==> src/rtl/ccff_chain_loader.sv <==
// ccff_chain_loader
//
// Streams host configuration words, LSB first, into a serial configuration
// flip-flop (ccff) chain of CHAIN_LEN flops. An optional second pass re-sends
// the same stream and compares the bits coming out of the chain tail against
// the bits being shifted in, flagging any difference as a sticky error.
//
// Ports
//   prog_clk      in   single clock, all state changes on its rising edge
//   prog_reset_n  in   synchronous active-low reset
//   start         in   begin a load sequence (honoured in IDLE and DONE)
//   verify_en     in   request a readback pass, captured together with start
//   abort         in   cancel the pass in progress (LOAD/VERIFY only)
//   cfg_data      in   configuration word, LSB shifted first
//   cfg_valid     in   cfg_data valid
//   cfg_ready     out  loader accepts cfg_data this cycle
//   ccff_head     out  serial bit into the chain
//   ccff_tail     in   serial bit out of the chain
//   prog_en       out  chain shift enable, one bit per enabled edge
//   busy          out  LOAD or VERIFY in progress
//   done          out  sequence completed
//   error         out  abort seen or readback mismatch (sticky until start)
//   bit_count     out  bits shifted in the current pass
module ccff_chain_loader #(
    parameter int CHAIN_LEN = 64,
    parameter int WORD_W    = 32
) (
    input  logic                             prog_clk,
    input  logic                             prog_reset_n,
    input  logic                             start,
    input  logic                             verify_en,
    input  logic                             abort,
    input  logic [WORD_W-1:0]                cfg_data,
    input  logic                             cfg_valid,
    output logic                             cfg_ready,
    output logic                             ccff_head,
    input  logic                             ccff_tail,
    output logic                             prog_en,
    output logic                             busy,
    output logic                             done,
    output logic                             error,
    output logic [$clog2(CHAIN_LEN+1)-1:0]   bit_count
);

    localparam int BW = $clog2(CHAIN_LEN + 1);
    localparam int RW = $clog2(WORD_W + 1);
    localparam logic [BW-1:0] LAST_BIT = BW'(CHAIN_LEN - 1);

    typedef enum logic [1:0] {
        S_IDLE   = 2'd0,
        S_LOAD   = 2'd1,
        S_VERIFY = 2'd2,
        S_DONE   = 2'd3
    } state_t;

    state_t             state_q, state_d;
    logic [WORD_W-1:0]  shift_q, shift_d;
    logic [RW-1:0]      rem_q,   rem_d;
    logic [BW-1:0]      cnt_q,   cnt_d;
    logic               err_q,   err_d;
    logic               vfy_q,   vfy_d;

    logic [31:0]        left_bits;
    logic [RW-1:0]      word_len;

    // Bits still owed to the chain in this pass, capped at one word; the
    // upper bits of a final partial word are simply never shifted out.
    always_comb begin
        left_bits = 32'(CHAIN_LEN) - 32'(cnt_q);
        if (left_bits >= 32'(WORD_W)) begin
            word_len = RW'(WORD_W);
        end else begin
            word_len = RW'(left_bits);
        end
    end

    always_ff @(posedge prog_clk) begin
        if (!prog_reset_n) begin
            state_q <= S_IDLE;
            shift_q <= '0;
            rem_q   <= '0;
            cnt_q   <= '0;
            err_q   <= 1'b0;
            vfy_q   <= 1'b0;
        end else begin
            state_q <= state_d;
            shift_q <= shift_d;
            rem_q   <= rem_d;
            cnt_q   <= cnt_d;
            err_q   <= err_d;
            vfy_q   <= vfy_d;
        end
    end

    always_comb begin
        state_d   = state_q;
        shift_d   = shift_q;
        rem_d     = rem_q;
        cnt_d     = cnt_q;
        err_d     = err_q;
        vfy_d     = vfy_q;
        cfg_ready = 1'b0;
        prog_en   = 1'b0;
        ccff_head = 1'b0;

        case (state_q)
            S_IDLE, S_DONE: begin
                if (start) begin
                    state_d = S_LOAD;
                    cnt_d   = '0;
                    err_d   = 1'b0;
                    vfy_d   = verify_en;
                end
            end

            S_LOAD, S_VERIFY: begin
                if (abort) begin
                    // Abort wins over any handshake this cycle; the held word
                    // is dropped and the chain is left untouched.
                    state_d = S_IDLE;
                    err_d   = 1'b1;
                    shift_d = '0;
                    rem_d   = '0;
                end else begin
                    if (rem_q != '0) begin
                        prog_en   = 1'b1;
                        ccff_head = shift_q[0];
                        shift_d   = shift_q >> 1;
                        rem_d     = rem_q - RW'(1);
                    end else begin
                        cfg_ready = 1'b1;
                        // The accepted word's first bit goes straight to the
                        // chain, so back-to-back words leave no idle cycle.
                        if (cfg_valid) begin
                            prog_en   = 1'b1;
                            ccff_head = cfg_data[0];
                            shift_d   = cfg_data >> 1;
                            rem_d     = word_len - RW'(1);
                        end
                    end

                    if (prog_en) begin
                        cnt_d = cnt_q + BW'(1);
                        if ((state_q == S_VERIFY) && (ccff_tail != ccff_head)) begin
                            err_d = 1'b1;
                        end
                        if (cnt_q == LAST_BIT) begin
                            shift_d = '0;
                            rem_d   = '0;
                            if ((state_q == S_LOAD) && vfy_q) begin
                                state_d = S_VERIFY;
                                cnt_d   = '0;
                            end else begin
                                state_d = S_DONE;
                            end
                        end
                    end
                end
            end

            default: begin
                state_d = S_IDLE;
            end
        endcase

        // The chain must not advance on the reset edge itself.
        if (!prog_reset_n) begin
            cfg_ready = 1'b0;
            prog_en   = 1'b0;
            ccff_head = 1'b0;
        end
    end

    assign busy      = (state_q == S_LOAD) || (state_q == S_VERIFY);
    assign done      = (state_q == S_DONE);
    assign error     = err_q;
    assign bit_count = cnt_q;

endmodule
==> config.mk <==
export PLATFORM = asap7
export DESIGN_NAME = ccff_chain_loader
export DESIGN_NICKNAME = d
export VERILOG_FILES = /design/src/rtl/ccff_chain_loader.sv
export SDC_FILE = /design/constraint.sdc
export NUM_CORES = 1
export LEC_CHECK = 0
export BUFFER_PORTS_ARGS = -buffer_cell BUFx4_ASAP7_75t_R
export CAP_MARGIN = 0
export CORE_MARGIN = 1.5
export CORE_UTILIZATION = 55
export CORNER = WC
export DETAILED_ROUTE_END_ITERATION = 8
export PLACE_DENSITY = 0.79
export SLEW_MARGIN = 20
export SYNTH_ARGS = -nofsm -noshare
export SYNTH_HDL_FRONTEND = slang
export SYNTH_SLANG_ARGS = --single-unit
==> constraint.sdc <==
# times in ps, capacitances in fF
create_clock -name prog_clk -period 760 [get_ports prog_clk]
set_clock_uncertainty 5 [all_clocks]
set_input_delay 76 -clock prog_clk [delete_from_list [all_inputs] [get_ports prog_clk]]
set_output_delay 76 -clock prog_clk [all_outputs]
set_load 1 [all_outputs]
=== Word-level counts from Yosys, hierarchy flattened ===
Cells that the tools add are included.

* Register bits after elaboration: 49
* Memory bits (read-only): 0
* Bits of input ports: 39
* Word-level logic and storage cells: 79
* Memory bits (writable): 0
* Bits in latches: 0
* Memories kept: 0
* Output and inout port bits: 13

* Reductions and logical operators: 11
* Shifts and indexed selects: 0
* Divide/modulo/power cells: 0
* Equality and inequality tests: 11
* Magnitude comparators: 1
* $add $sub $neg: 4
* Multiplexer cells: 46
* Bitwise logic cells: 0
* Multipliers: 0

{| class="wikitable"
|+ Operator list
! cell !! count
|-
| 2-to-1 mux 32 bit || 5
|-
| 2-to-1 mux 6 bit || 6
|-
| 2-to-1 mux 7 bit || 5
|-
| greater-or-equal comparator 32 x 6 -> 1 bit, second input constant || 1
|-
| 2-to-1 mux 1 bit || 23
|-
| case mux 7 bit (2 select lines) || 1
|-
| subtractor 6 x 1 -> 6 bit, second input constant || 2
|-
| != test 3 bit, second input constant || 3
|-
| AND reduction 3 bit || 3
|-
| 2-to-1 mux 2 bit || 4
|-
| subtractor 7 x 7 -> 8 bit, first input constant || 1
|-
| adder 7 x 1 -> 7 bit, second input constant || 1
|-
| equality test 7 x 6 -> 1 bit, second input constant || 1
|-
| != test 2 bit, second input constant || 3
|-
| nonzero test 6 bit || 1
|-
| equality test 2 bit, second input constant || 2
|-
| case mux 2 bit (2 select lines) || 1
|-
| OR reduction 2 bit || 2
|-
| equality test 2 x 1 -> 1 bit, second input constant || 1
|-
| logical AND 1 bit || 2
|-
| zero test 2 bit || 1
|-
| case mux 1 bit (2 select lines) || 1
|-
| AND reduction 2 bit || 1
|-
| logical OR 1 bit || 1
|-
| != test 1 bit || 1
|}

=== Depth between registers and ports, before layout ===
Gate-level depths: netlist (run 1).

* Depth after elaboration: 10
* Mapped depth: 8
* Depth with buffers taken out: 6

=== Worst setup path after synthesis (run 1) ===
Ideal clock, no wire load.

* Path kind: register -> output
* Start point: reg rem_q[0]
* End point: out ccff_head
* Slack: 328.4 ps
* Arrival: 350.6 ps
* Stages on the path, launching flop included: 7
* Path through: DFFHQNx1 AND4x2 AND2x2 BUFx2 AND3x1 AO21x1 AND2x2

* Cells in the longest elaborated chain, start to end: 7

{| class="wikitable"
|+ Ends and longest elaborated chain
! element !! RTL line !! RTL
|-
| from (decl) || 58 || <nowiki>logic [RW-1:0] rem_q, rem_d;</nowiki>
|-
| from (signal assigned) || 88 || <nowiki>rem_q <= rem_d;</nowiki>
|-
| nonzero test 6 bit || 125 || <nowiki>if (rem_q != '0) begin</nowiki>
|-
| 2-to-1 mux 1 bit || 125 ||
|-
| 2-to-1 mux 1 bit || 117 || <nowiki>if (abort) begin</nowiki>
|-
| 2-to-1 mux 1 bit || 106 || <nowiki>case (state_q)</nowiki>
|-
| 2-to-1 mux 1 bit || 117 ||
|-
| 2-to-1 mux 1 bit || 106 ||
|-
| 2-to-1 mux 1 bit || 167 || <nowiki>if (!prog_reset_n) begin</nowiki>
|-
| to (decl) || 36 || <nowiki>output logic ccff_head,</nowiki>
|}

Every way passes these cells. The select of a mux whose other input is x is not followed.

=== Worst setup path after layout (run 1) ===
Ends and elaborated chain as after synthesis.

==> results of run 1 <==
==> final cells by class <==
class	count	area [µm²]
Inverter	53	2.38
Clock buffer	6	0.569
Clock inverter	2	0.146
Sequential cell	49	14.3
Timing Repair Buffer	52	5.28
Tap cell	62	1.81
Multi-Input combinational cell	197	19.7
Fill cell	388	28.6
==> cell usage after synthesis (all sizes together) <==
cell | instances | share of area [%]
AO22 | 2 | 0.63
INV | 53 | 5.7
OAI21 | 4 | 1.1
AND5 | 1 | 0.28
OR4 | 3 | 0.73
AOI21 | 1 | 0.28
AND2 | 12 | 2.7
NAND2 | 10 | 2.2
OR2 | 4 | 0.98
OR3 | 8 | 1.7
XNOR2 | 2 | 0.77
BUF | 62 | 13
DFFHQN | 49 | 34
NOR2 | 7 | 1.5
OA21 | 8 | 2.0
AND3 | 41 | 8.9
OA22 | 1 | 0.35
XOR2 | 2 | 0.77
OR5 | 1 | 0.28
AND4 | 6 | 1.6
AO21 | 43 | 9.0
OA211 | 4 | 1.1
AO32 | 37 | 10
==> per-layer routing <==
metal  routed length (µm)  GRT usage, %
M2                    278          14.1
M3                    340          12.8
M5                     35          2.41
M4                     79          2.66
M6                      0             0
M7                      0             0
==> flip-flops by register name, indices dropped and copies added, names as in the netlist <==
| register | count |
|---|---|
| shift_q | 32 |
| error | 1 |
| bit_count | 7 |
| rem_q | 6 |
| vfy_q | 1 |
| state_q | 2 |
==> worst max-delay path by stage <==
stage	slack (ps)	start	end
finish	147	rem_q[0]	ccff_head
global route	122	rem_q[0]	ccff_head
CTS	147	rem_q[0]	ccff_head
detailed placement	255	rem_q[0]	ccff_head
global placement	259	rem_q[0]	ccff_head
floorplan	328	rem_q[0]	ccff_head
==> stage by stage <==
| step | cells | hold slack, ps | util [%] | area [µm²] |
|---|---|---|---|---|
| 2_1_floorplan | 361 | 80.7 | - | 41.7 |
| 3_3_place_gp | 413 | 83.2 | 59.7 | 43.4 |
| 3_5_place_dp | 413 | 83.7 | 59.7 | 43.4 |
| 4_1_cts | 421 | 28.2 | 60.7 | 44.1 |
| 5_1_grt | 421 | 24.0 | 60.7 | 44.1 |
| 6_report | 421 | 31.5 | 60.7 | 44.1 |
==> cell families after synthesis <==
kind of cell | Yosys count | synth area share, %
buffers and inverters | 115 | 18.6
xor gates and xnor gates | 4 | 1.54
DFF | 49 | 34.2
AOI/OAI and AO/OA | 100 | 24.8
and+or+nand+nor | 93 | 20.8
==> power breakdown <==
group	leakage, nW	total (mW)	internal [mW]	switching, mW
Combinational	422	0.0425	0.0202	0.0218
Sequential	125	0.0661	0.0642	0.00178
Clock	11.1	0.0301	0.0106	0.0194
Total	558	0.139	0.0951	0.0431
==> out/results.md, run 1 <==
| Group | Metric | Value |
| --- | --- | --- |
| run status | Result of the run | completed |
| cts | Clock tree from TritonCTS | built |
| cts | Worst-Skew Late Latency | 87 ps |
| cells and area | Layout cell share with drive strength beyond 1 | 28.1% |
| critical path | Ordered list of cells on the worst path | AND4x2 > AND2x2 > AND3x1 > AO21x1 > AND2x2 > BUFx4 |
| critical path | Family with the most delay on the worst path | simple AND/OR/NAND/NOR gates |
| floorplanning | Die W | 11.7 µm |
| timing | Relative slew margins | 44.6% |
| synth | Number of storage elements in the synthesis netlist | 49 |
| drt | DR iter-0 viols | 154 |
| timing | Number of setup violations in the final report | 0 |
| hold path | HP Start | prog_reset_n |
| grt | First-pass GRT wire length | 1210 µm |
| drt | Via-per-instance ratio | 7.14 |
| drt | Antenna violation net count after detailed routing | 0 |
| grt | Total global routing track utilization | 6.55% |
| placed design | Routability congestion estimate | 0.533 |
| cells and area | Commonest non-fill, non-tap cell in the layout | INVx1 |
| critical path | Worst setup slack for register-to-register paths | 274 ps |
| drt | Via count | 3004 |
| hold path | Number of instances on the worst hold path | 2 |
| synth | Syn_nets | 400 |
| critical path | Cell count of the worst reg-to-reg path | 5 |
| critical path | CP bufs+invs | 1 |
| critical path | Worst-path cell with the longest stage delay | DFFHQNx1 |
| cts | Clock Tree Buf Depth | 2 |
| placed design | Detailed placer's ending HPWL | 522 µm |
| hold path | Kind of path behind the tightest hold check | input port to register |
| synth | Count of cell types in the netlist | 33 |
| critical path | Critical Path RT | 679 ps |
| timing | Max Slew Vio Count | 0 |
| critical path | Kind of critical path | register to output port |
| drt | Overall routed net length | 734 µm |
| timing | Post-route setup TNS | 0 ps |
| drt | Detailed-router iteration count before antenna repair | 4 |
| grt | Maximum number of pins on one net before global-route repair | 39 |
| critical path | CP most frequent cell | AND2x2 |
| synth | Synthesized area | 41.7 µm² |
| timing | Final worst-path setup slack | 147 ps |
| floorplanning | Die span in y | 11.7 µm |
| synth | Synth Instances | 361 |
| timing | RSZ-0062 raised after global routing | false |
| synth | Yosys warning count | 1 |
| floorplanning | Die area | 137 µm² |
| hold path | Worst Hold Path EP | rem_q[3] |
| timing | Post-layout min period | 613 ps |
| cells and area | Final antenna diode count | 0 |
| pwr | Tot Pwr | 0.139 mW |
| cells and area | Highest-count cells in the layout ignoring fill and taps | INVx1 (52), BUFx4 (51), DFFHQNx1 (49) |
| cells and area | Number of nets in the final layout | 397 |
| drt | DRC viols | 0 |
| timing | Slew of the pin with the lowest slew margin | 177 ps |
| critical path | Critical Path Sink Type | output port |
| cts | Clk slew on worst S/H paths | 69 ps |
| grt | Aggregate global routing overflow | 0 |
| floorplanning | Number of cell rows | 31 |
| cts | Number of levels the H-tree was split into | 2 |
| critical path | Worst reg2reg startpoint | rem_q[0] |
| cts | Clock root buffer master | BUFx2 |
| timing | Final hold vios | 0 |
| cts | Count of cells resized by post-cts repair | 0 |
| cts | Postcts setup bufs | 0 |
| cts | Hold Buf Count CTS | 0 |
| pwr | Total power divided by cell area | 3140 mW/mm² |
| synth | Sequential fraction of the synthesis area | 34.2% |
| synth | Syn avg cell area | 0.116 µm² |
| critical path | Biggest fanout along the worst timing path | 35 |
| pwr | Leakage power | 558 nW |
| timing | Maximum frequency from static timing analysis | 1.63 GHz |
| grt | Number of global-route vias before repair | 2803 |
| drt | WL/cell | 1.74 µm |
| cts | Clock sink count | 49 |
| placed design | Port buffer count | 51 |
| pwr | Peak supply drop | 0.00102 V |
| timing | Final period utilization | 80.6% |
| floorplanning | Core Region | 72.8 µm² |
| floorplanning | Starting Density | 57.3% |
| critical path | Data arrival time of the critical path | 532 ps |
| critical path | Count of cell instances traversed by the critical path | 6 |
| critical path | Startpoint class of the critical path | register |
| cts | Clock buffers created by TritonCTS | 5 |
| placed design | Pre-CTS setup slack | 255 ps |
| floorplanning | Total I/O pin count | 52 |
| job | Max-cap check violation count | 0 |
| critical path | Biggest cell delay along the critical path | 113 ps |
| cells and area | Area grow syn2layout | 5.80% |
| critical path | Worst R2R End | rem_q[0] |
Power figures use the tool's default switching activity.
==> run 2, diff against run 1 <==
- ABC_AREA: default -> 1
- clock period: 760 -> 590 ps (I/O delays scaled with it)
==> run 2 against run 1 <==
Compared with the run above: setup slack got worse by 110 ps; largest cell class unchanged; clock-buffer cell count rose by 1; synthesized area fell by 0.14%; via count fell by 5.8%; critical path type unchanged.
==> out/results.md, run 2 <==
| Group | Metric | Value |
| --- | --- | --- |
| run status | Result of the run | completed |
| cells and area | Multi-input combinational cell area | 22.4 µm² |
| critical path | Data arrival time of the critical path | 492 ps |
| synth | Syn avg cell area | 0.132 µm² |
| hold path | Kind of path behind the tightest hold check | input port to register |
| synth | Synth Instances | 316 |
| floorplanning | Die W | 11.7 µm |
| cells and area | Layout cell share with drive strength beyond 1 | 36.6% |
| placed design | Port buffer count | 51 |
| synth | Count of cell types in the netlist | 32 |
| cts | Worst-Skew Late Latency | 87 ps |
| synth | Synthesized area | 41.7 µm² |
| synth | Proportion of synthesized flip-flops having asynchronous set or reset | 0% |
| drt | Length of routed M3 wiring | 364 µm |
| cts | Clock Tree Buf Depth | 2 |
| pwr | Leakage power | 596 nW |
| cells and area | Largest register by flop count | shift_q |
| cts | Clock tree from TritonCTS | built |
| floorplanning | Total I/O pin count | 52 |
| cts | Clock root buffer master | BUFx2 |
| cells and area | Highest-count cells in the layout ignoring fill and taps | INVx1 (54), BUFx4 (51), DFFHQNx1 (49) |
| synth | Most frequently used flop master after synthesis | DFFHQNx1 |
| floorplanning | Die area | 137 µm² |
| critical path | Kind of critical path | register to output port |
| drt | Post-route M2 wirelength | 284 µm |
| drt | M4 wire len | 68 µm |
| cts | Postcts setup bufs | 0 |
| drt | Overall routed net length | 752 µm |
| pwr | Tot Pwr | 0.190 mW |
| critical path | Critical Path Sink Type | output port |
| timing | RSZ-0062 raised after global routing | false |
| synth | Share of Yosys cell area claimed by the top area cell type | 34.3% |
| timing | Relative slew margins | 47.6% |
| critical path | Worst setup slack for register-to-register paths | 89 ps |
| grt | Number of global-route vias before repair | 2834 |
| timing | Post-route setup TNS | 0 ps |
| timing | Number of setup violations in the final report | 0 |
| synth | Synth top area cells | DFFHQNx1 (34%), OAI22x1 (11%), OA22x2 (11%), NAND2x1 (5.9%), INVx1 (5.7%) |
| synth | Area fraction in compound gates after synthesis | 33.1% |
| synth | Cell with the most instances after synthesis | INVx1 |
| synth | Syn_nets | 355 |
| timing | Worst hold margin | 10.3 ps |
| cts | Hold Buf Count CTS | 0 |
| synth | Synthesized-area fraction occupied by xor and xnor cells | 1.19% |
| cts | Clk slew on worst S/H paths | 73 ps |
| timing | Final hold vios | 0 |
| floorplanning | Die span in y | 11.7 µm |
| drt | DR iter-0 viols | 54 |
| floorplanning | Starting Density | 57.6% |
| cells and area | Commonest non-fill, non-tap cell in the layout | INVx1 |
| critical path | Worst R2R End | bit_count[6] |
| hold path | Worst Hold Path EP | error |
| placed design | Detailed placer's ending HPWL | 569 µm |
| floorplanning | Number of cell rows | 31 |
| cells and area | Number of filler cells placed in the layout | 401 |
| critical path | Cell count of the worst reg-to-reg path | 7 |
| critical path | Biggest fanout along the worst timing path | 7 |
| timing | Post-layout min period | 556 ps |
| grt | First-pass GRT wire length | 1270 µm |
| drt | WL/cell | 1.76 µm |
| cells and area | Sequential cell area | 14.3 µm² |
| cts | Number of levels the H-tree was split into | 2 |
| drt | Via-per-instance ratio | 6.61 |
| drt | Detailed-router iteration count before antenna repair | 2 |
| grt | Total global routing track utilization | 6.92% |
| drt | Antenna violation net count after detailed routing | 0 |
| synth | Most instantiated cells after synthesis | INVx1 (54), DFFHQNx1 (49), OAI22x1 (32) |
| grt | Maximum number of pins on one net before global-route repair | 32 |
| placed design | Routability congestion estimate | 0.532 |
| pwr | Peak supply drop | 0.00158 V |
| synth | Sequential fraction of the synthesis area | 34.3% |
| cts | Clock buffers created by TritonCTS | 5 |
| drt | DRC viols | 0 |
| floorplanning | Core Region | 72.3 µm² |
| grt | Aggregate global routing overflow | 0 |
| synth | Area share of fa/ha/maj cells after synthesis | 0% |
| synth | Number of storage elements in the synthesis netlist | 49 |
| timing | Final worst-path setup slack | 34.2 ps |
| synth | Yosys warning count | 1 |
| drt | Via count | 2829 |
| cts | Count of cells resized by post-cts repair | 0 |
| job | Max-cap check violation count | 0 |
| timing | Final period utilization | 94.2% |
| synth | Cell accounting for the most synthesized area | DFFHQNx1 |
| cts | Clock sink count | 49 |
| pwr | Total power divided by cell area | 3910 mW/mm² |
| timing | Max Slew Vio Count | 0 |
| timing | Maximum frequency from static timing analysis | 1.80 GHz |
| cells and area | Area grow syn2layout | 16.7% |
| critical path | Critical Path RT | 526 ps |
| critical path | Worst reg2reg startpoint | state_q[1] |
| hold path | Number of instances on the worst hold path | 4 |
| critical path | Startpoint class of the critical path | register |
| cells and area | Final antenna diode count | 0 |
| cells and area | Number of nets in the final layout | 404 |
| cells and area | Final core utilization | 67.2% |
| hold path | HP Start | ccff_tail |
| cells and area | Number of flip-flops under the largest register name | 32 |
| synth | Dominant combinational cell family by area after synthesis | compound AO/OA/AOI/OAI gates |
| placed design | Pre-CTS setup slack | 106 ps |
| synth | Fraction of the mapped netlist area in simple logic gates | 19.5% |
| timing | Slew of the pin with the lowest slew margin | 168 ps |
-- run 2: cell type report --
cell class | instances | share of cell area, %
Timing Repair Buffer | 61 | 12.8
Sequential cell | 49 | 29.4
Multi-Input combinational cell | 188 | 46.2
Inverter | 60 | 5.61
Tap cell | 62 | 3.72
Clock inverter | 1 | 0.240
Clock buffer | 7 | 2.07
-- run 2: metrics by stage --
stage                     cells  cell area, µm²
final                       428            48.6
after global routing        428            48.6
after CTS                   428            48.6
after detailed placement    420            47.5
after global placement      420            47.5
after floorplan             316            41.7
-- run 2: how the worst max path moves through the flow --
stage               slack, ps            to          from  cells after the start
global placement          108  bit_count[1]    state_q[1]                      7
global route                6     ccff_head      rem_q[0]                      8
detailed placement        106  bit_count[6]    state_q[1]                      7
CTS                        31     ccff_head      rem_q[0]                      8
finish                     34     ccff_head      rem_q[0]                      8
floorplan                 148   shift_q[21]  bit_count[0]                      7
-- run 2: critical path: stages (launching register included) --
cell and delay, ps:
DFFHQNx1 120, NAND2x2 46, NOR2x2 47, NAND2x1 49, NAND2x1 25, NAND2x1 27, INVx1 24, AND3x1 27
BUFx4 39
-- run 2: per-layer routing --
metal / part of all wire [%] / global-route usage, %
M2: 38 / 14.7
M3: 48 / 14.2
M4: 9.0 / 2.60
M5: 4.7 / 2.02
M6: 0 / 0
M7: 0 / 0
-- run 2: logic make-up after synthesis --
| group | Yosys count |
|---|---|
| buf+inv | 79 |
| simple gates | 79 |
| flops | 49 |
| compound gates | 106 |
| xor+xnor | 3 |
-- run 2: power by group --
part	total (mW)	switching, mW	internal (mW)
Combinational	0.0530	0.0303	0.0222
Sequential	0.0838	0.00230	0.0813
Clock	0.0532	0.0263	0.0269
==> run 3, diff against run 2 <==
- CTS_BUF_LIST: default -> BUFx4_ASAP7_75t_R
==> run 3 against run 2 <==
Compared with the run above: cell count did not move; largest power group unchanged; flip-flop and latch count stayed put; power down 6.7%.
==> out/results.md, run 3 (synthesized netlist as in run 2, its figures left out) <==
| Group | Metric | Value |
| --- | --- | --- |
| placed design | Cell area after placement | 47.5 µm² |
| cts | Clock sink count | 49 |
| drt | Antenna violation net count after detailed routing | 0 |
| placed design | Routability congestion estimate | 0.532 |
| hold path | Kind of path behind the tightest hold check | input port to register |
| cts | Number of levels the H-tree was split into | 2 |
| timing | Number of setup violations in the final report | 0 |
| timing | Final hold vios | 0 |
| critical path | Startpoint class of the critical path | register |
| floorplanning | Starting Density | 57.6% |
| timing | Post-layout min period | 546 ps |
| floorplanning | Die W | 11.7 µm |
| grt | First-pass GRT wire length | 1280 µm |
| cts | Worst-Skew Late Latency | 84 ps |
| drt | Via count | 2829 |
| critical path | Kind of critical path | register to output port |
| floorplanning | Die area | 137 µm² |
| grt | Total global routing track utilization | 6.97% |
| cells and area | Final antenna diode count | 0 |
| critical path | Biggest fanout along the worst timing path | 7 |
| cts | Clk slew on worst S/H paths | 44 ps |
| critical path | Worst R2R End | bit_count[6] |
| floorplanning | Die span in y | 11.7 µm |
| pwr | Leakage power | 587 nW |
| hold path | HP Start | ccff_tail |
| grt | Number of global-route vias before repair | 2840 |
| cts | Clock buffers created by TritonCTS | 5 |
| drt | WL/cell | 1.77 µm |
| cells and area | Layout cell share with drive strength beyond 1 | 36.6% |
| timing | Relative slew margins | 48.7% |
| drt | M4 wire len | 67 µm |
| floorplanning | Number of cell rows | 31 |
| cts | Count of cells resized by post-cts repair | 0 |
| cells and area | Commonest non-fill, non-tap cell in the layout | BUFx4 |
| cts | Postcts setup bufs | 0 |
| cells and area | Number of flip-flops under the largest register name | 32 |
| pwr | Total power divided by cell area | 3670 mW/mm² |
| timing | Slew of the pin with the lowest slew margin | 164 ps |
| cells and area | Area grow syn2layout | 15.8% |
| pwr | Peak supply drop | 0.00162 V |
| placed design | Port buffer count | 51 |
| critical path | Critical Path RT | 526 ps |
| timing | RSZ-0062 raised after global routing | false |
| drt | DR iter-0 viols | 84 |
| cts | Clock Tree Buf Depth | 2 |
| timing | Maximum frequency from static timing analysis | 1.83 GHz |
| cells and area | Largest register by flop count | shift_q |
| cts | Clock tree from TritonCTS | built |
| critical path | Worst setup slack for register-to-register paths | 98 ps |
| cells and area | Highest-count cells in the layout ignoring fill and taps | BUFx4 (56), INVx1 (54), DFFHQNx1 (49) |
| floorplanning | Core Region | 72.3 µm² |
| grt | Aggregate global routing overflow | 0 |
| cts | Clock root buffer master | BUFx4 |
| run status | Result of the run | completed |
| cells and area | Number of filler cells placed in the layout | 405 |
| timing | Post-route setup TNS | 0 ps |
| critical path | Data arrival time of the critical path | 482 ps |
| hold path | Number of instances on the worst hold path | 4 |
| drt | Length of routed M3 wiring | 369 µm |
| critical path | Critical Path Sink Type | output port |
| timing | Final period utilization | 92.6% |
| drt | Top Metal Used | M5 |
| floorplanning | Total I/O pin count | 52 |
| drt | Via-per-instance ratio | 6.61 |
| job | Max-cap check violation count | 0 |
| drt | Overall routed net length | 757 µm |
| placed design | Detailed placer's ending HPWL | 569 µm |
| cells and area | Area of all placed cells without fillers | 48.3 µm² |
| drt | DRC viols | 0 |
| drt | Detailed-router iteration count before antenna repair | 3 |
| cells and area | Number of nets in the final layout | 404 |
| critical path | Cell count of the worst reg-to-reg path | 7 |
| cts | Hold Buf Count CTS | 0 |
| hold path | Worst Hold Path EP | error |
| grt | Maximum number of pins on one net before global-route repair | 32 |
| drt | Post-route M2 wirelength | 284 µm |
| critical path | Worst reg2reg startpoint | state_q[1] |
| timing | Max Slew Vio Count | 0 |
[run 3: final cells by class]
cell class,count,area (µm²),share of cell area (%)
clock inverters,3,0.262,0.544
multi-input cells,188,22.4,46.5
inverters,60,2.73,5.65
well taps,62,1.81,3.75
flip-flops and latches,49,14.3,29.6
repair buffers,61,6.23,12.9
clock buffers,5,0.510,1.06
[run 3: through the flow]
stage	worst slack, ps	util [%]	hold WS [ps]	cells	total power, mW
2_1_floorplan	148	-	69.2	316	0.131
3_3_place_gp	108	65.7	71.4	420	0.140
3_5_place_dp	106	65.7	72.0	420	0.140
4_1_cts	42.4	66.7	18.1	428	0.178
5_1_grt	18.4	66.7	17.0	428	0.182
6_report	43.6	66.7	19.3	428	0.177
[run 3: per-layer routing]
| metal | global-route usage [%] | up-vias |
|---|---|---|
| M7 | 0 | - |
| M4 | 2.34 | 30 |
| M3 | 14.3 | 119 |
| M1 | - | 1154 |
| M5 | 2.47 | 0 |
| M2 | 14.7 | 1526 |
| M6 | 0 | 0 |
[run 3: worst max-delay path, cell delays in order, from the launching register on]
cell	delay, ps
DFFHQNx1	112
NAND2x2	46
NOR2x2	46
NAND2x1	49
NAND2x1	25
NAND2x1	27
INVx1	24
AND3x1	27
BUFx4	39
[run 3: worst max path at each step]
stage,startpoint,endpoint,slack [ps],cells after the start
6_report,rem_q[0],ccff_head,44,8
5_1_grt,rem_q[0],ccff_head,18,8
4_1_cts,rem_q[0],ccff_head,42,8
3_5_place_dp,state_q[1],bit_count[6],106,7
3_3_place_gp,state_q[1],bit_count[1],108,7
2_1_floorplan,bit_count[0],shift_q[21],148,7
[run 3: where the power goes]
part | total, mW | switching [mW] | internal [mW]
logic | 0.0529 | 0.0303 | 0.0222
clock network | 0.0406 | 0.0264 | 0.0142
registers | 0.0836 | 0.00230 | 0.0811
total | 0.177 | 0.0590 | 0.118
